This run uses the IHP SG13G2 PDK with a modified .lib file. The gates' delay, capacitance and power values were changed, so the results differ from those of the original IHP SG13G2. The other PDK files (.lef, .gds, wire RC) are unchanged.

===== src/rtl/is_uart_hex_tx_seq.sv =====
// Prints one latched word as uppercase ASCII hex (MS nibble first) plus CR LF
// over a valid/ready byte stream. Define IS_HEX_PREFIX_EN to prepend "0x".
module is_uart_hex_tx_seq #(
    parameter int NIBBLES = 8,
    parameter int DATA_W  = 8
) (
    input  logic                   clk_i,
    input  logic                   rst_n_i,
    input  logic [4*NIBBLES-1:0]   word_i,
    input  logic                   word_valid_i,
    output logic                   word_ready_o,
    output logic [DATA_W-1:0]      tx_data_o,
    output logic                   tx_valid_o,
    input  logic                   tx_ready_i,
    output logic                   busy_o
);

    localparam int W  = 4 * NIBBLES;
    localparam int IW = (NIBBLES > 1) ? $clog2(NIBBLES) : 1;
    localparam logic [IW-1:0] IDX_TOP = IW'(NIBBLES - 1);
    localparam logic [DATA_W-1:0] CH_CR = DATA_W'(8'h0D);
    localparam logic [DATA_W-1:0] CH_LF = DATA_W'(8'h0A);
`ifdef IS_HEX_PREFIX_EN
    localparam logic [DATA_W-1:0] CH_0 = DATA_W'(8'h30);
    localparam logic [DATA_W-1:0] CH_X = DATA_W'(8'h78);
`endif

    typedef enum logic [2:0] {
        S_IDLE,
`ifdef IS_HEX_PREFIX_EN
        S_PFX0,
        S_PFX1,
`endif
        S_NIB,
        S_CR,
        S_LF
    } state_t;

    state_t              state, state_nx;
    logic [IW-1:0]       idx, idx_nx;
    logic [W-1:0]        word_q, word_nx;
    logic [DATA_W-1:0]   data_nx;
    logic                valid_nx;
    logic                xfer;

    function automatic logic [DATA_W-1:0] hex(input logic [3:0] n);
        logic [7:0] c;
        c = (n < 4'd10) ? (8'h30 + {4'h0, n}) : (8'h37 + {4'h0, n});
        return DATA_W'(c);
    endfunction

    function automatic logic [3:0] nib(input logic [W-1:0] w,
                                       input logic [IW-1:0] i);
        logic [W-1:0] s;
        s = w >> {i, 2'b00};
        return s[3:0];
    endfunction

    assign xfer         = tx_valid_o & tx_ready_i;
    assign word_ready_o = (state == S_IDLE);
    assign busy_o       = (state != S_IDLE);

    always_ff @(posedge clk_i or negedge rst_n_i) begin
        if (!rst_n_i) begin
            state      <= S_IDLE;
            idx        <= IDX_TOP;
            word_q     <= '0;
            tx_data_o  <= '0;
            tx_valid_o <= 1'b0;
        end else begin
            state      <= state_nx;
            idx        <= idx_nx;
            word_q     <= word_nx;
            tx_data_o  <= data_nx;
            tx_valid_o <= valid_nx;
        end
    end

    // The state names the character currently presented on tx_data_o;
    // each transfer loads the following character so there are no bubbles.
    always_comb begin
        state_nx = state;
        idx_nx   = idx;
        word_nx  = word_q;
        data_nx  = tx_data_o;
        valid_nx = tx_valid_o;
        case (state)
            S_IDLE: begin
                if (word_valid_i) begin
                    word_nx  = word_i;
                    valid_nx = 1'b1;
`ifdef IS_HEX_PREFIX_EN
                    state_nx = S_PFX0;
                    data_nx  = CH_0;
`else
                    state_nx = S_NIB;
                    data_nx  = hex(word_i[W-1 -: 4]);
`endif
                end
            end
`ifdef IS_HEX_PREFIX_EN
            S_PFX0: begin
                if (xfer) begin
                    state_nx = S_PFX1;
                    data_nx  = CH_X;
                end
            end
            S_PFX1: begin
                if (xfer) begin
                    state_nx = S_NIB;
                    data_nx  = hex(nib(word_q, IDX_TOP));
                end
            end
`endif
            S_NIB: begin
                if (xfer) begin
                    if (idx == '0) begin
                        state_nx = S_CR;
                        idx_nx   = IDX_TOP;
                        data_nx  = CH_CR;
                    end else begin
                        idx_nx  = idx - IW'(1);
                        data_nx = hex(nib(word_q, idx - IW'(1)));
                    end
                end
            end
            S_CR: begin
                if (xfer) begin
                    state_nx = S_LF;
                    data_nx  = CH_LF;
                end
            end
            S_LF: begin
                if (xfer) begin
                    state_nx = S_IDLE;
                    valid_nx = 1'b0;
                end
            end
            default: begin
                state_nx = S_IDLE;
                valid_nx = 1'b0;
            end
        endcase
    end

endmodule


===== config.mk =====
export PLATFORM = ihp-sg13g2
export DESIGN_NAME = is_uart_hex_tx_seq
export DESIGN_NICKNAME = d
export VERILOG_FILES = /design/src/rtl/is_uart_hex_tx_seq.sv
export SDC_FILE = /design/constraint.sdc
export NUM_CORES = 1
export LEC_CHECK = 0
export ABC_AREA = 1
export BUFFER_PORTS_ARGS = -buffer_cell sg13g2_buf_2
export CAP_MARGIN = 20
export CORE_UTILIZATION = 30
export CTS_BUF_LIST = sg13g2_buf_8
export DETAILED_ROUTE_END_ITERATION = 10
export GPL_ROUTABILITY_DRIVEN = 0
export GPL_TIMING_DRIVEN = 0
export LIB_FILES = /design/modified/sg13g2_stdcell_typ_1p20V_25C.lib
export SKIP_LAST_GASP = 1
export SLEW_MARGIN = 20
export SYNTH_ARGS = -nofsm -noshare
export SYNTH_HDL_FRONTEND = slang
export SYNTH_SLANG_ARGS = --single-unit
export TNS_END_PERCENT = 1

===== constraint.sdc =====
create_clock -name clk_i -period 0.9 [get_ports clk_i]
set_input_delay 0.18 -clock clk_i [delete_from_list [all_inputs] [get_ports clk_i]]
set_output_delay 0.18 -clock clk_i [all_outputs]
set_load 0.005 [all_outputs]

===== ihp-sg13g2_excerpts/config.mk =====
# Some lines of ihp-sg13g2/config.mk
# A value set with ?= is a default, which the design's own settings replace.
export DONT_USE_CELLS += \
sg13g2_lgcp_1 \
sg13g2_sighold \
sg13g2_slgcp_1 \
sg13g2_dfrbp_2
export IO_PLACER_V ?= Metal2
export IO_PLACER_H ?= Metal3
export MIN_ROUTING_LAYER    ?= Metal2
export MAX_ROUTING_LAYER    ?= Metal5

===== ihp-sg13g2_excerpts/tech.lef =====
# Some lines of ihp-sg13g2/lef/sg13g2_tech.lef
LAYER Metal1
  TYPE ROUTING ;
  DIRECTION HORIZONTAL ;
  PITCH 0.42 ;
  WIDTH 0.16 ;
END Metal1
LAYER Metal2
  TYPE ROUTING ;
  DIRECTION VERTICAL ;
  PITCH 0.48 ;
  WIDTH 0.20 ;
END Metal2
LAYER Metal3
  TYPE ROUTING ;
  DIRECTION HORIZONTAL ;
  PITCH 0.42 ;
  WIDTH 0.20 ;
END Metal3
LAYER Metal4
  TYPE ROUTING ;
  DIRECTION VERTICAL ;
  PITCH 0.48 ;
  WIDTH 0.20 ;
END Metal4
LAYER Metal5
  TYPE ROUTING ;
  DIRECTION HORIZONTAL ;
  PITCH 0.42 ;
  WIDTH 0.20 ;
END Metal5
# Some lines of ihp-sg13g2/lef/sg13g2_stdcell.lef
SITE CoreSite
  CLASS CORE ;
  SIZE 0.48 BY 3.78 ;
END CoreSite

===== ihp-sg13g2_excerpts/setRC.tcl =====
# Some lines of ihp-sg13g2/setRC.tcl
# kohm/um and pF/um, for estimates until the routed wires are extracted.
set_layer_rc -layer Metal2 -resistance 2.53519E-03 -capacitance 1.69121E-04
set_layer_rc -layer Metal3 -resistance 1.54329E-03 -capacitance 1.82832E-04
set_layer_rc -layer Metal4 -resistance 6.31424E-04 -capacitance 1.66454E-04
set_layer_rc -layer Metal5 -resistance 6.84051E-04 -capacitance 8.57431E-05
set_wire_rc -signal -resistance 2.07259E-03 -capacitance 1.73072E-04
set_wire_rc -clock -resistance 2.48603E-03 -capacitance 1.44812E-04

===== ihp-sg13g2_excerpts/modified/cells.lib =====
/* modified .lib: these are not the original PDK's values */
/* An excerpt, not the whole library; the values are the modified ones that the flow read. It holds,
   for a selection of cell families, the type with the most instances after synthesis (run 1). Some
   cells of the worst setup path after layout (run 1) are included. Delay tables are given for some
   arcs of that path, cut to the rows and columns near its slews and loads. Where several tables fit
   an arc's edges, the slowest sets its delay; tables that set no delay on this path are left out.
   The other tables are samples, cut to their first index points. Everything else is left out. */
/* /design/modified/sg13g2_stdcell_typ_1p20V_25C.lib (modified) */
library (sg13g2_stdcell_typ_1p20V_25C) {
  delay_model : table_lookup;
  capacitive_load_unit (1,pf);
  leakage_power_unit : "1pW";
  time_unit : "1ns";
  voltage_unit : "1V";
  nom_voltage : 1.2;
  power_lut_template (POWER_7x7ds1) {
    variable_1 : input_transition_time;
    variable_2 : total_output_net_capacitance;
  }
  lu_table_template (TIMING_DELAY_7x7ds1) {
    variable_1 : input_net_transition;
    variable_2 : total_output_net_capacitance;
  }
  power_lut_template (passive_POWER_7x1ds1) {
    variable_1 : input_transition_time;
  }
  cell (sg13g2_a21oi_1) {
    area : 9.072;
    cell_leakage_power : 164.847;
    pin (Y) {
      direction : "output";
      function : "!((A1*A2)+B1)";
      timing () {
        related_pin : "A1";
        timing_sense : negative_unate;
        timing_type : combinational;
        cell_rise (TIMING_DELAY_7x7ds1) {
          index_1 ("0.0186, 0.0966, 0.174");
          index_2 ("0.001, 0.0234, 0.039");
          values ( \
            "0.0267388, 0.101861, 0.15318", \
            "0.0414092, 0.120362, 0.171923", \
            "0.0494399, 0.135918, 0.188134" \
          );
        }
      }
    }
    pin (A1) {
      direction : "input";
      capacitance : 0.00412907;
    }
    pin (A2) {
      direction : "input";
      capacitance : 0.0041778;
    }
    pin (B1) {
      direction : "input";
      capacitance : 0.00394326;
    }
  }
  cell (sg13g2_buf_1) {
    area : 7.2576;
    cell_leakage_power : 275.792;
    pin (X) {
      direction : "output";
      function : "A";
    }
    pin (A) {
      direction : "input";
      capacitance : 0.00296504;
    }
  }
  cell (sg13g2_buf_8) {
    area : 23.5872;
    pin (X) {
      direction : "output";
      function : "A";
      timing () {
        related_pin : "A";
        timing_sense : positive_unate;
        timing_type : combinational;
        cell_fall (TIMING_DELAY_7x7ds1) {
          index_1 ("0.0186, 0.0966");
          index_2 ("0.001, 0.1872");
          values ( \
            "0.0460198, 0.0938663", \
            "0.0731445, 0.121874" \
          );
        }
      }
    }
    pin (A) {
      direction : "input";
      capacitance : 0.0112212;
    }
  }
  cell (sg13g2_dfrbpq_1) {
    area : 48.9888;
    cell_leakage_power : 944.455;
    pin (Q) {
      direction : "output";
      function : "IQ";
    }
    pin (CLK) {
      direction : "input";
      capacitance : 0.00324053;
      internal_power () {
        rise_power (passive_POWER_7x1ds1) {
          index_1 ("0.0186, 0.0966, 0.174");
          values ( \
            "0.0118201, 0.0114067, 0.011435" \
          );
        }
      }
    }
    pin (D) {
      direction : "input";
      capacitance : 0.00166096;
    }
    pin (RESET_B) {
      direction : "input";
      capacitance : 0.00595139;
    }
    ff (IQ,IQN) {
      clear : "RESET_B'";
      clocked_on : "CLK";
      next_state : "D";
    }
  }
  cell (sg13g2_dfrbpq_2) {
    area : 50.8032;
    pin (Q) {
      direction : "output";
      function : "IQ";
      timing () {
        related_pin : "CLK";
        timing_sense : non_unate;
        timing_type : rising_edge;
        cell_fall (TIMING_DELAY_7x7ds1) {
          index_1 ("0.0186, 0.0966");
          index_2 ("0.001, 0.0468, 0.078");
          values ( \
            "0.150116, 0.206252, 0.237805", \
            "0.183936, 0.240007, 0.271594" \
          );
        }
      }
    }
    pin (CLK) {
      direction : "input";
      capacitance : 0.0032515;
    }
    pin (D) {
      direction : "input";
      capacitance : 0.00166524;
    }
    pin (RESET_B) {
      direction : "input";
      capacitance : 0.00600294;
    }
    ff (IQ,IQN) {
      clear : "RESET_B'";
      clocked_on : "CLK";
      next_state : "D";
    }
  }
  cell (sg13g2_inv_1) {
    area : 5.4432;
    cell_leakage_power : 123.486;
    pin (Y) {
      direction : "output";
      function : "!(A)";
      timing () {
        related_pin : "A";
        timing_sense : negative_unate;
        timing_type : combinational;
        cell_rise (TIMING_DELAY_7x7ds1) {
          index_1 ("0.0186, 0.0966");
          index_2 ("0.001, 0.0234, 0.039");
          values ( \
            "0.0115162, 0.0475423, 0.0717567", \
            "0.0223067, 0.0713322, 0.0965115" \
          );
        }
      }
    }
    pin (A) {
      direction : "input";
      capacitance : 0.00318287;
    }
  }
  cell (sg13g2_mux2_1) {
    area : 18.144;
    cell_leakage_power : 640.481;
    pin (X) {
      direction : "output";
      function : "(!S*A0)+(S*A1)";
      timing () {
        related_pin : "A0";
        timing_sense : positive_unate;
        timing_type : combinational;
        cell_rise (TIMING_DELAY_7x7ds1) {
          index_1 ("0.0186, 0.0966, 0.174");
          index_2 ("0.001, 0.0234");
          values ( \
            "0.0443246, 0.0839456", \
            "0.0642493, 0.104057", \
            "0.0778078, 0.118117" \
          );
        }
      }
      internal_power () {
        related_pin : "S";
        rise_power (POWER_7x7ds1) {
          index_1 ("0.0186, 0.0966");
          index_2 ("0.001, 0.0234, 0.039");
          values ( \
            "0.0103475, 0.0107814, 0.0108128", \
            "0.0102434, 0.0106553, 0.0107218" \
          );
        }
      }
    }
    pin (A0) {
      direction : "input";
      capacitance : 0.00289177;
    }
    pin (A1) {
      direction : "input";
      capacitance : 0.00299999;
    }
    pin (S) {
      direction : "input";
      capacitance : 0.00525232;
    }
  }
  cell (sg13g2_nand2_1) {
    area : 7.2576;
    cell_leakage_power : 205.551;
    pin (Y) {
      direction : "output";
      function : "!(A*B)";
    }
    pin (A) {
      direction : "input";
      capacitance : 0.00259734;
    }
    pin (B) {
      direction : "input";
      capacitance : 0.00268031;
    }
  }
  cell (sg13g2_nand2_2) {
    area : 10.8864;
    pin (Y) {
      direction : "output";
      function : "!(A*B)";
      timing () {
        related_pin : "B";
        timing_sense : negative_unate;
        timing_type : combinational;
        cell_fall (TIMING_DELAY_7x7ds1) {
          index_1 ("0.0186, 0.0966, 0.174");
          index_2 ("0.001, 0.0468, 0.078");
          values ( \
            "0.0241487, 0.0958932, 0.143767", \
            "0.041296, 0.12251, 0.1709", \
            "0.0509229, 0.145226, 0.195808" \
          );
        }
      }
    }
    pin (A) {
      direction : "input";
      capacitance : 0.00503246;
    }
    pin (B) {
      direction : "input";
      capacitance : 0.00514182;
    }
  }
  cell (sg13g2_nor2_1) {
    area : 7.2576;
    cell_leakage_power : 132.678;
    pin (Y) {
      direction : "output";
      function : "!(A+B)";
      internal_power () {
        related_pin : "B";
        rise_power (POWER_7x7ds1) {
          index_1 ("0.0186, 0.0966");
          index_2 ("0.001, 0.0234");
          values ( \
            "0.00291996, 0.00346611", \
            "0.00281092, 0.003135" \
          );
        }
      }
    }
    pin (A) {
      direction : "input";
      capacitance : 0.00270621;
    }
    pin (B) {
      direction : "input";
      capacitance : 0.00259796;
    }
  }
  cell (sg13g2_nor2_2) {
    area : 10.8864;
    pin (Y) {
      direction : "output";
      function : "!(A+B)";
      timing () {
        related_pin : "A";
        timing_sense : negative_unate;
        timing_type : combinational;
        cell_rise (TIMING_DELAY_7x7ds1) {
          index_1 ("0.0186, 0.0966");
          index_2 ("0.001, 0.0234, 0.039, 0.0648, 0.108");
          values ( \
            "0.0240307, 0.0647838, 0.0924516, 0.138007, 0.21415", \
            "0.0382641, 0.0835078, 0.111661, 0.157475, 0.233854" \
          );
        }
      }
    }
    pin (A) {
      direction : "input";
      capacitance : 0.00516495;
    }
    pin (B) {
      direction : "input";
      capacitance : 0.00498784;
    }
  }
  cell (sg13g2_nor2b_2) {
    area : 12.7008;
    pin (Y) {
      direction : "output";
      function : "!(A+!B_N)";
      timing () {
        related_pin : "A";
        timing_sense : negative_unate;
        timing_type : combinational;
        cell_rise (TIMING_DELAY_7x7ds1) {
          index_1 ("0.0186, 0.0966");
          index_2 ("0.001, 0.0468, 0.078");
          values ( \
            "0.0187404, 0.10182, 0.156826", \
            "0.0312962, 0.123368, 0.17846" \
          );
        }
      }
    }
    pin (A) {
      direction : "input";
      capacitance : 0.00504777;
    }
    pin (B_N) {
      direction : "input";
      capacitance : 0.00238562;
    }
  }
  cell (sg13g2_o21ai_1) {
    area : 9.072;
    cell_leakage_power : 290.006;
    pin (Y) {
      direction : "output";
      function : "!((A1+A2)*B1)";
      timing () {
        related_pin : "B1";
        timing_sense : negative_unate;
        timing_type : combinational;
        when : "(!A1 * A2)";
        cell_rise (TIMING_DELAY_7x7ds1) {
          index_1 ("0.0186, 0.0966");
          index_2 ("0.001, 0.0234");
          values ( \
            "0.0154647, 0.0612792", \
            "0.0294953, 0.086881" \
          );
        }
        cell_fall (TIMING_DELAY_7x7ds1) {
          index_1 ("0.0186, 0.0966");
          index_2 ("0.001, 0.0234");
          values ( \
            "0.0180142, 0.0739984", \
            "0.030278, 0.0972939" \
          );
        }
      }
    }
    pin (A1) {
      direction : "input";
      capacitance : 0.0032704;
    }
    pin (A2) {
      direction : "input";
      capacitance : 0.00324038;
    }
    pin (B1) {
      direction : "input";
      capacitance : 0.00311334;
    }
  }
  cell (sg13g2_tielo) {
    area : 7.2576;
    cell_leakage_power : 160.817;
    pin (L_LO) {
      direction : "output";
      function : "0";
    }
  }
  cell (sg13g2_xnor2_1) {
    area : 14.5152;
    cell_leakage_power : 516.133;
    pin (Y) {
      direction : "output";
      function : "!(A^B)";
      timing () {
        related_pin : "A";
        timing_sense : non_unate;
        timing_type : combinational;
        cell_rise (TIMING_DELAY_7x7ds1) {
          index_1 ("0.0186, 0.0966");
          index_2 ("0.001, 0.0234, 0.039");
          values ( \
            "0.0473246, 0.162181, 0.240422", \
            "0.0712859, 0.190167, 0.268725" \
          );
        }
      }
    }
    pin (A) {
      direction : "input";
      capacitance : 0.0062964;
    }
    pin (B) {
      direction : "input";
      capacitance : 0.00569891;
    }
  }
}

Results with the modified .lib:
# Cells and area after synthesis (run 1), for the excerpt's cell types
[synth_cell_usage]
columns = ["cell_type", "count", "area_um2"]
rows = [
  ["dfrbpq_1", 44, 2155.5],
  ["nor2_1", 42, 304.8],
  ["inv_1", 28, 152.4],
  ["a21oi_1", 25, 226.8],
  ["nand2_1", 22, 159.7],
  ["mux2_1", 18, 326.6],
  ["o21ai_1", 18, 163.3],
  ["nor2_2", 9, 98.0],
  ["nor2b_2", 6, 76.2],
  ["buf_1", 6, 43.5],
  ["xnor2_1", 2, 29.0],
  ["nand2_2", 2, 21.8],
  ["buf_8", 1, 23.6],
  ["tielo", 1, 7.3],
  ["types not in the excerpt (8)", 34, 330.0],
  ["total", 258, 4118.5],
]

# Slew, load and delay along the final worst setup path (run 1)
# Loads are pin plus wire capacitance. Wire resistance can move a delay away from a plain table lookup.
[layout_path_start]
path_type = "reg-to-reg"
launch_clk_at_ns = 0.1308
[layout_path_arcs]
columns = ["cell_type", "arc", "edge_in_out", "input_wire_delay_ns", "input_slew_ns", "fanout", "output_load_pF", "arc_delay_ns"]
rows = [
  ["dfrbpq_2", "CLK to Q", "rise to fall", 0.0000, 0.0218, 2, 0.0176, 0.1718],
  ["buf_8", "A to X", "fall to fall", 0.0001, 0.0358, 2, 0.0281, 0.0589],
  ["buf_16", "A to X", "fall to fall", 0.0004, 0.0190, 8, 0.0501, 0.0524],
  ["nor2_2", "A to Y", "fall to rise", 0.0010, 0.0181, 7, 0.0417, 0.0970],
  ["nand2_2", "B to Y", "rise to fall", 0.0002, 0.1122, 1, 0.0036, 0.0481],
  ["o21ai_1", "B1 to Y", "fall to rise", 0.0000, 0.0242, 1, 0.0038, 0.0224],
  ["nor2_1", "B to Y", "rise to fall", 0.0000, 0.0430, 1, 0.0055, 0.0248],
  ["nand2b_2", "B to Y", "fall to rise", 0.0000, 0.0230, 1, 0.0073, 0.0220],
  ["o21ai_1", "B1 to Y", "rise to fall", 0.0001, 0.0237, 1, 0.0062, 0.0320],
  ["buf_2", "A to X", "fall to fall", 0.0001, 0.0334, 4, 0.0261, 0.0739],
  ["nor2_2", "A to Y", "fall to rise", 0.0007, 0.0381, 3, 0.0159, 0.0554],
  ["nor2b_2", "A to Y", "rise to fall", 0.0000, 0.0496, 1, 0.0061, 0.0214],
  ["nor3_2", "C to Y", "fall to rise", 0.0000, 0.0166, 1, 0.0066, 0.0433],
  ["nor2b_1", "A to Y", "rise to fall", 0.0001, 0.0473, 1, 0.0077, 0.0291],
  ["nor2b_2", "A to Y", "fall to rise", 0.0001, 0.0223, 1, 0.0072, 0.0305],
  ["nor2b_2", "A to Y", "rise to fall", 0.0001, 0.0287, 1, 0.0021, 0.0146],
]
[layout_capture]
t_arrival_ns = 0.9314
required_time_ns = 0.9309
setup_slack_ns = -0.0004

Results with the modified .lib:
==> results list, run 1 <==
* Metal4 global-route usage: 0%
* Relative slew slack: 91.4%
* Max-fanout violation count: 0
* Final cycle utilization of the critical path: 100%
- With fillers left out, the area of the finished cells amounts to 0.00509 mm2.
* Clock-pin slew of the registers on the worst-case setup and hold paths: 20 ps
* Post-Place Cell Area: 0.00464 mm2
- Global routing consumed, on the Metal2 layer, 11.7% of the routing resources.
- Final hold violation count: 0
- DP Wirelength: 6540 um
- Once detail routing completed, the nets flagged for antenna violations numbered 0.
- Failing checks: setup timing
* Mapped Nets: 294
* Count of state elements after synthesis: 44
* Clock tree skew after final layout: 2.06 ps
- The tree is rooted in a sg13g2_buf_8.
- Commonest cells in the synthesized netlist: 44 x sg13g2_dfrbpq_1, 42 x sg13g2_nor2_1, 28 x sg13g2_inv_1, 25 x sg13g2_a21oi_1, 22 x sg13g2_nand2_1
* Total number of H-tree levels: 3
* Maximum number of pins on one net before global-route repair: 9
- After detailed routing, the number of remaining DRC violations is 0.
- Most used DFF post-synth: sg13g2_dfrbpq_1
- Sequential-to-total area share from yosys stat: 52.3%
* Number of warnings reported in the yosys synthesis log: 1
- Once layout is complete, the cells apart from fillers number 345.
- In this run the power density over the cells is 1980 mW/mm2.
- Unrepaired setup endpoints after global routing: true
* Final setup fails: 1
- In this run the horizontal extent of the chip is 152 um.
- Fmax: 1110 MHz
- Crit path kind: flop to flop
- The floorplan step defined a die boundary enclosing 0.0232 mm2.
- Crit path capture type: flop
* Post-Route WL: 8360 um
* Max stage delay on crit path: 170 ps
- Number of max-slew violations in the final report: 0
- At the worst endpoint, the required time is 930 ps.
- Subtracting the final worst setup slack from the clock period gives 900 ps.
- The initialized floorplan defines 30 standard-cell rows.
- Clock latency on the worst-skew pair, taken at its later pin, is 130 ps.
- Tap cell count: 0
* GRT Resource Usage Total: 5.09%
- The tool flagged a number of max-cap violations equal to 0.
* Worst voltage drop across the vdd grid: 27.4 mV
* Iteration-0 DRC count of the detailed router: 88
- Arrival time at the worst endpoint: 930 ps
- The layout has 862 filler cells.
* Number of clock buffers inserted by TritonCTS: 9
- Cell with the most instances after synthesis: sg13g2_dfrbpq_1
* First-pass GRT wire length: 12900 um
- Area of all sequential standard cells: 0.00216 mm2
* Cell breakdown of the critical path: buf_8, buf_16, nor2_2, nand2_2, o21ai_1, nor2_1, nand2b_2, o21ai_1, buf_2, nor2_2, nor2b_2, nor3_2, nor2b_1, nor2b_2, nor2b_2
- Slowest library cell on the worst path: sg13g2_dfrbpq_2
* Slew at the pin closest to its max-slew limit: 216 ps
* Standby leakage power: 1.43 uW
* Ports: 47
* Ranking of synthesized cells by area: sg13g2_dfrbpq_1 52%, sg13g2_mux2_1 7.9%, sg13g2_nor2_1 7.4%, sg13g2_a21oi_1 5.5%, sg13g2_o21ai_1 4.0%
- After synthesis, the largest area contributor takes up 52.3% of total cell area.
- Measured on the finished design, the core utilization comes to 38.5%.
* Number of cells after detailed placement: 319
* TritonCTS clock tree: built
- STA classifies the critical path startpoint as a flop.
* Fraction of final layout cells sized beyond drive strength 1: 27.0%
- R2R cell count: 15
- Global route overflow: 0
- Height of the die: 152 um
- Average instance area after synthesis: 16.0 um2
- Gate count of the mapped netlist: 258
* Routed length per instance: 24.2 um
- For this run, global-route usage on Metal3 was measured as 8.97%.
- The core region is 0.0132 mm2.
- Bufs on Longest Clock Path: 2
- Dividing the detail-routed via count by the number of cells gives 5.54.
* Area used by multi-input combinational logic: 0.00174 mm2
- In the final design database the tool counted 379 nets.
- Clock sinks: 44
- The worst hold path passes through 3 cells.
- Input and output buffers added on the ports amount to 45.
- Starting density of the core: 31.1%
- The synthesized design spends more area on one cell type than any other, namely sg13g2_dfrbpq_1.
- Detailed Routing Iterations Pass 1: 4
* Most repeated library cell on the critical path: sg13g2_nor2b_2
- The number of different library cells used by synthesis comes to 22.
* Min setup slack post-route: -0.451 ps
- In this run the worst hold path is classified as input pin to flop.
* Number of vias in the routed layout: 1912
- Number of buffers inserted for hold repair after clock tree synthesis: 0
- The via count of the first global-routing pass came to 2074.
- Summing every instance area after synthesis gives 0.00412 mm2.
- The flow ran to the end, but the final reports show violations.
* GRT busiest layer: Metal2
- Compared with the post-synthesis result, the final layout area differs by 23.5%.
- Number of antenna violations at the first check in global routing: 0
- The number of antenna diodes in the final layout is 0.
- In this run the worst path has a maximum fanout of 8.
-- through the flow --
stage	setup slack, ps	setup TNS, ps	total power [uW]	hold slack [ps]
2_1_floorplan	122	0	7050	212
6_report	-0.451	-0.451	10000	172
4_1_cts	-5.38	-14.0	9690	162
3_5_place_dp	-107	-1010	8010	221
3_3_place_gp	-23.2	-31.9	7830	219
5_1_grt	-52.7	-306	10700	161
-- worst paths after layout --
path	start	end	slack (ps)
max	idx[0]	tx_data_o[0]	-0.5
min	word_i[26]	word_q[26]	170
max reg2reg	idx[0]	tx_data_o[0]	-0.5
min reg2reg	word_q[14]	word_q[14]	230
max in group asynchronous	rst_n_i	word_q[2]	200
min in group asynchronous	rst_n_i	word_q[9]	330
-- state kept, by name, indices dropped and copies added, names as in the netlist --
signal,flops
state,2
tx_valid_o,1
tx_data_o,6
word_q,32
idx,3
-- cell type report --
type                            instances  share of cell area [%]
Timing Repair Buffer                   74                    13.7
Clock buffer                            9                    4.17
Tie cell                                1                   0.143
Multi-Input combinational cell        175                    34.2
Clock inverter                          4                   0.428
Inverter                               30                    3.35
Buffer                                  8                    1.50
Sequential cell                        44                    42.4
-- critical path: cells and delay by family, from the launching register on --
family	cells	cell delay, ps
flip-flops	1	170
AND/OR/NAND/NOR	10	380
AO/OA/AOI/OAI	2	50
buffers and inverters	3	180
-- what timing repair did --
item	in CTS	in global routing
setup buffers	5	9
gates resized for setup	9	13
endpoints found under the hold margin	0	0
endpoints found under the setup margin	14	14
pin swaps	3	6
-- power breakdown --
part           internal, uW  switching [uW]
sequential             4210             299
clock                   895             569
combinational          2180            1890
-- cells in the final DEF, fill, tap and decap left out, types with 3 or more instances in the layout --
master            n
sg13g2_a21oi_1   25
sg13g2_a22oi_1    6
sg13g2_buf_1     27
sg13g2_buf_2     51
sg13g2_buf_8     12
sg13g2_dfrbpq_1  42
sg13g2_inv_1     32
sg13g2_mux2_1    18
sg13g2_nand2_1   21
sg13g2_nand2_2    3
sg13g2_nor2_1    40
sg13g2_nor2_2    11
sg13g2_nor2b_1   10
sg13g2_nor2b_2    7
sg13g2_nor3_1     8
sg13g2_o21ai_1   18
-- routing by layer --
metal   vias to the layer above  wire length, um
Metal1                     1047                -
Metal2                      831             4150
Metal3                       32             4040
Metal5                        -                7
Metal4                        2              164
-- logic make-up after synthesis --
| logic type | count (synthesis) | synth area share (%) |
|---|---|---|
| AO/OA/AOI/OAI | 50 | 11.4 |
| AND/OR/NAND/NOR | 105 | 21.6 |
| flip-flops | 44 | 52.3 |
| other | 1 | 0.176 |
| multiplexers | 18 | 7.93 |
| buffers and inverters | 38 | 5.90 |
| XOR/XNOR | 2 | 0.705 |
No activity file was read; power rests on OpenSTA's default activity.
==> inputs of run 2 (changes only) <==
--- a/config.mk
+++ b/config.mk
@@ -14,6 +14,7 @@
 export GPL_ROUTABILITY_DRIVEN = 0
 export GPL_TIMING_DRIVEN = 0
 export LIB_FILES = /design/modified/sg13g2_stdcell_typ_1p20V_25C.lib
+export REMOVE_ABC_BUFFERS = 1
 export SKIP_LAST_GASP = 1
 export SLEW_MARGIN = 20
 export SYNTH_ARGS = -nofsm -noshare
Results with the modified .lib:
==> results list, run 2 (synthesis gave the netlist of run 1 again) <==
- Switch share: 27.3% (-0.13 points)
* Non-Filler Instances: 339 (-1.7%)
* Sequential fraction of design power: 45.8% (+0.9 points)
- The horizontal die dimension was 152 um (unchanged).
* Clock-pin slew of the registers on the worst-case setup and hold paths: 20 ps (about the same)
- Detailed Routing Iterations Pass 1: 4 (unchanged)
* Iteration-0 DRC count of the detailed router: 128 (+45%)
- The tap cell count is 0 (unchanged).
* Post-Route WL: 8220 um (-1.7%)
- Sort of element at the start of the critical path: flop
* Unrepaired setup endpoints after global routing: true
- Required arrival time at the worst endpoint: 930 ps (about the same)
- Metal2 routed wirelength after detailed routing: 4450 um (+7.1%)
- STA classifies the critical path endpoint as a flop.
- The switching power was 2690 uW (-2.4%).
- Share of total power in the clock network: 15.0% (+0.4 points)
- The tree is rooted in a sg13g2_buf_8.
* GRT Resource Usage Total: 4.94% (-0.15 points)
- The critical-path maximum fanout was 8 (unchanged).
- Final hold violation count: 0 (unchanged)
- The amount of wire on Metal3 after detailed routing is 3530 um (-13%).
- The number of rows in the core area was 30 (unchanged).
* Final cycle utilization of the critical path: 97.5% (-2.5 points)
* Crit path kind: flop to flop
- Maximum number of pins on one net before global-route repair: 9 (unchanged)
- Max-capacitance violation count: 0 (unchanged)
- DRC violation count after routing: 0 (unchanged)
- Number of nets with antenna violations after routing: 0 (unchanged)
- Slew at the pin closest to its max-slew limit: 191 ps (-24.5 ps)
* Internal power component: 7160 uW (-1.8%)
- Layout overhead on the synthesized area: 21.4%
- Number of clock buffers inserted by TritonCTS: 9 (unchanged)
- Number of vias in the routed layout: 1943 (+1.6%)
- Combinational share of power: 39.2% (-1.3 points)
- Number of global-route vias before repair: 2013 (-2.9%)
* Arrival time at the worst endpoint: 910 ps (-20 ps)
* Post-Place Cell Area: 0.00459 mm2 (-1.2%)
- The library cell used most frequently in the layout, excluding fill and tap cells, is sg13g2_buf_2.
- The cell count after placement was 314 (-1.6%).
- In the layout the commonest cells are 49 x sg13g2_buf_2, 42 x sg13g2_dfrbpq_1, 40 x sg13g2_nor2_1.
* Number of max-slew violations in the final report: 0 (unchanged)
- Standby leakage power: 1.45 uW (+1.3%)
- DP Wirelength: 6230 um (-4.7%)
- Total Die Area: 0.0232 mm2 (unchanged)
* Run status: completed
- Worst voltage drop across the vdd grid: 23.6 mV (-14%)
- The via-per-instance ratio is 5.73 (+3.4%).
- Clock tree skew after final layout: 1.91 ps (-0.155 ps)
- The ratio of cells with drive above 1 in the final layout is 26.5% (-0.41 points).
* TritonCTS clock tree: built
- The final standard cell area without fillers came to 0.00500 mm2 (-1.7%).
* Starting density of the core: 31.1% (unchanged)
- Final min period: 878 ps (-22.7 ps)
- The number of antenna violations at the first check in global routing came to 0 (unchanged).
- Tightest Hold Check Type: input pin to flop
* Relative slew slack: 92.4% (+0.98 points)
* Bufs on Longest Clock Path: 2 (unchanged)
- First-pass GRT wire length: 12800 um (-1.1%)
- The total I/O pin count is 47 (unchanged).
- The die height was 152 um (unchanged).
- The number of endpoints failing setup at the final stage was 0 (-1).
* Total power divided by cell area: 1970 mW/mm2 (-0.22%)
- Nets: 373 (-1.6%)
* Number of antenna diodes: 0 (unchanged)
* Register with the highest flop count: word_q
* Filler Cell Count: 859 (-0.35%)
- Largest registers: word_q x32, tx_data_o x6, idx x3
* Total number of H-tree levels: 3 (unchanged)
* Max reg flops: 32 (unchanged)
* Metal4 wirelength from detailed routing: 242 um (+48%)
- The highest achievable clock rate was 1140 MHz (+2.6%).
- Max-fanout violation count: 0 (unchanged)
- I/O Buffers: 45 (unchanged)
- Clock sinks: 44 (unchanged)
- The later-pin clock latency in the skew report was 130 ps (about the same).
- Global route overflow: 0 (unchanged)
- Core utilization of the finished layout: 37.8% (-0.66 points)
- The placeable core region was 0.0132 mm2 (unchanged).
* Routed length per instance: 24.2 um (about the same)
## run 2: cell type report
type                            count  area, um2  area share, %
Inverter                           30        169           3.37
Clock inverter                      4       21.8          0.435
Sequential cell                    44       2160           43.2
Clock buffer                        9        212           4.25
Tie cell                            1       7.26          0.145
Timing Repair Buffer               76        697           13.9
Multi-Input combinational cell    175       1730           34.7
## run 2: metal layers
layer / part of all wire [%] / GRT usage [%] / vias up
Metal1: - / - / 1027
Metal2: 54 / 12.8 / 870
Metal3: 43 / 7.49 / 46
Metal4: 2.9 / 0.118 / 0
Metal5: 0 / 0 / -
## run 2: worst max-delay path: stages (launching register included)
cell and delay [ps]:
sg13g2_dfrbpq_2 180, sg13g2_buf_8 70, sg13g2_nand2_2 60, sg13g2_buf_4 60
sg13g2_nor2_1 40, sg13g2_nor2_2 30, sg13g2_nand2_1 20, sg13g2_nor2b_1 20
sg13g2_nor2_2 70, sg13g2_nor2_2 40, sg13g2_nor2_2 50, sg13g2_nor2b_1 20
sg13g2_nor3_1 50, sg13g2_nor2b_1 30, sg13g2_nor2b_2 30, sg13g2_nor2b_2 20
## run 2: per-stage QoR
step	setup TNS, ps	worst slack [ps]	hold WS, ps	power (uW)
floorplan	-139	-93.2	212	6970
global placement	-1550	-256	220	7730
detailed placement	-655	-134	222	7880
CTS	-0.716	-0.716	162	9510
global route	-93.7	-27.5	162	10400
finish	0	22.3	171	9850
## run 2: worst paths after layout
path	to	slack, ps	cells after the start	start
min in group asynchronous	word_q[26]	210	1	rst_n_i
max in group asynchronous	word_q[16]	150	4	rst_n_i
setup / recovery	tx_data_o[0]	20	15	idx[1]
setup reg to reg	tx_data_o[0]	20	15	idx[1]
hold / removal	word_q[24]	170	3	word_i[24]
hold reg to reg	word_q[14]	220	2	word_q[14]
## run 2: power groups by stage
stage	combinational (uW)	sequential (uW)	clock [uW]
CTS	3490	4510	1510
global route	4240	4590	1590
detailed placement	3360	4520	0
global placement	3140	4580	0
finish	3860	4510	1480
floorplan	2470	4490	0
## run 2: repair_timing
item                       in CTS  in global routing
setup endpoints to repair       7                  6
hold endpoints to repair        0                  0
pin swaps                       1                  4
hold buffers                    0                  0
setup buffers                   4                  9
resized for setup               8                 11
==> inputs of run 3 (changes only) <==
==> constraint.sdc (replaced) <==
create_clock -name clk_i -period 1.1 [get_ports clk_i]
set_input_delay 0.22 -clock clk_i [delete_from_list [all_inputs] [get_ports clk_i]]
set_output_delay 0.22 -clock clk_i [all_outputs]
set_load 0.005 [all_outputs]
Results with the modified .lib:
==> results list, run 3 (synthesis gave the netlist of run 1 again) <==
* Power, Total: 7660 uW (-22%)
- Detailed Routing Iterations Pass 1: 4 (unchanged)
* Number of vias in the routed layout: 1869 (-3.8%)
- Clock tree skew after final layout: 2.03 ps (+0.122 ps)
* Nets: 361 (-3.2%)
- From synthesis to final layout, the design area changed by 17.2%.
- The overall die area is 0.0232 mm2 (unchanged).
- Clock root buffer: sg13g2_buf_8
* Via-per-instance ratio: 5.72 (-0.28%)
- The pin slew with the least headroom to its limit came to 192 ps (+0.607 ps).
- DP Wirelength: 6230 um (unchanged)
- Max FO, Critical Path: 8 (unchanged)
- Largest registers: word_q x32, tx_data_o x6, idx x3
- The later-pin clock latency in the skew report was 130 ps (about the same).
- Starting density of the core: 31.1% (unchanged)
- Number of clock buffers inserted by TritonCTS: 9 (unchanged)
- The critical path is of the flop to flop type.
- The number of DRC violations after detailed-routing iteration 0 was 105 (-18%).
- Ports: 47 (unchanged)
- Required arrival time at the worst endpoint: 1130 ps (+200 ps)
- TritonCTS clock tree: built
- In the layout the commonest cells are 47 x sg13g2_buf_2, 44 x sg13g2_dfrbpq_1, 42 x sg13g2_nor2_1.
- The normalized max-slew margin was 92.4% (about the same).
* Fmax: 997 MHz (-12%)
- Ranked by flip-flop count, first place goes to word_q.
- Final cycle utilization of the critical path: 91.2% (-6.3 points)
* Worst voltage drop across the vdd grid: 14.9 mV (-37%)
- The count of nets left with antenna violations after detail routing was 0 (unchanged).
- Total number of H-tree levels: 3 (unchanged)
- GRT Resource Usage Total: 4.87% (-0.068 points)
* Routed length per instance: 24.3 um (+0.13%)
* Tap cell count: 0 (unchanged)
* Max-fanout violation count: 0 (unchanged)
* Max-capacitance violation count: 0 (unchanged)
- Fraction of final layout cells sized beyond drive strength 1: 23.5% (-3.0 points)
* Final min period: 1000 ps (+125 ps)
- Floorplan Core Area: 0.0132 mm2 (unchanged)
* Bufs on Longest Clock Path: 2 (unchanged)
- The first-pass GRT wire length was 12600 um (-1.5%).
- Clock sinks: 44 (unchanged)
* Number of buffers inserted for hold repair after clock tree synthesis: 0 (unchanged)
* Height of the die: 152 um (unchanged)
* Standby leakage power: 1.47 uW (+1.6%)
- The final wirelength came to 7940 um (-3.4%).
* Total power divided by cell area: 1590 mW/mm2 (-19%)
- Number of buffers added for setup after CTS: 0 (-4)
- The number of instances resized during post-cts repair was 0 (-8).
* Number of max-slew violations in the final report: 0 (unchanged)
- The via count of the first global-routing pass came to 1974 (-1.9%).
- Post-route worst hold slack: 211 ps (+40.0 ps)
- I/O Buffers: 45 (unchanged)
- The worst hold path belongs to the class input pin to flop.
* Number of antenna violations at the first check in global routing: 0 (unchanged)
* Final setup fails: 0 (unchanged)
- The number of rows in the core area is 30 (unchanged).
- Clock-pin slew of the registers on the worst-case setup and hold paths: 20 ps (about the same)
- The horizontal die dimension was 152 um (unchanged).
* Maximum number of pins on one net before global-route repair: 9 (unchanged)
- The cell area after placement is 0.00459 mm2 (unchanged).
* Global route overflow: 0 (unchanged)
- Unrepaired setup endpoints after global routing: false
* Final hold violation count: 0 (unchanged)
* Number of antenna diodes: 0 (unchanged)
* Run status: completed
- The final standard cell area without fillers came to 0.00483 mm2 (-3.5%).
- Core utilization of the finished layout: 36.5% (-1.3 points)
- Sort of element at the start of the critical path: flop
- The flip-flop count of the largest register after layout came to 32 (unchanged).
- DRC violation count after routing: 0 (unchanged)
- Leaving out fill and tap cells, the most frequent cell in the layout is sg13g2_buf_2.
* Crit path capture type: flop
* Arrival time at the worst endpoint: 1030 ps (+120 ps)
run 3: cell count changes in the layout (fill, tap and decap cells not counted):
| cell | change |
|---|---|
| sg13g2_buf_8 | -3 |
| sg13g2_dfrbpq_2 | -2 |
| sg13g2_buf_1 | -6 |
| sg13g2_nor2_1 | +2 |
| sg13g2_nor2_2 | -2 |
| sg13g2_dfrbpq_1 | +2 |
| sg13g2_inv_2 | -1 |
| sg13g2_buf_4 | -1 |
| sg13g2_nor3_1 | +2 |
| sg13g2_nor3_2 | -2 |
| sg13g2_buf_2 | -2 |
| sg13g2_inv_1 | +1 |
run 3: per-stage QoR:
stage               setup slack [ps]  instances  setup TNS, ps
finish                          97.1        327              0
global placement               -87.5        295           -130
detailed placement              66.4        314              0
floorplan                        107        250              0
CTS                             68.4        327              0
global route                    21.3        327              0
run 3: area by class of cell:
type                            instances  area (um2)
Clock buffer                            9         212
Clock inverter                          4        21.8
Fill cell                             872        8400
Inverter                               30         167
Multi-Input combinational cell        175        1710
Sequential cell                        44        2160
Tie cell                                1        7.26
Timing Repair Buffer                   64         550
run 3: final timing paths:
path,from,endpoint,cells after the start,slack [ps]
setup / recovery,idx[1],tx_data_o[0],13,100
hold reg to reg,word_q[14],word_q[14],2,220
min in group asynchronous,rst_n_i,word_q[26],1,250
hold / removal,word_i[24],word_q[24],3,210
max in group asynchronous,rst_n_i,word_q[16],4,310
setup reg to reg,idx[1],tx_data_o[0],13,100
run 3: where the power goes:
group	switching, uW	internal (uW)
Clock	475	733
Sequential	237	3440
Combinational	1360	1410
Total	2070	5580
run 3: critical path, stage by stage (launching register included):
cell	delay, ps
sg13g2_dfrbpq_1	170
sg13g2_buf_1	130
sg13g2_nand2_2	110
sg13g2_nor2b_2	80
sg13g2_nor2_2	60
sg13g2_nand2_1	30
sg13g2_nor2b_1	20
sg13g2_nor2_2	60
sg13g2_nor2_2	40
sg13g2_nor3_1	80
sg13g2_nor3_1	40
sg13g2_nor2b_1	50
sg13g2_nor2b_2	20
sg13g2_nor2b_2	30
run 3: per-layer routing:
metal   global-route usage [%]  vias to the layer above  routed length [um]
Metal1                       -                     1003                   -
Metal2                    12.7                      814                4240
Metal3                    7.39                       52                3430
Metal4                  0.0393                        0                 270
Metal5                       0                        -                   0
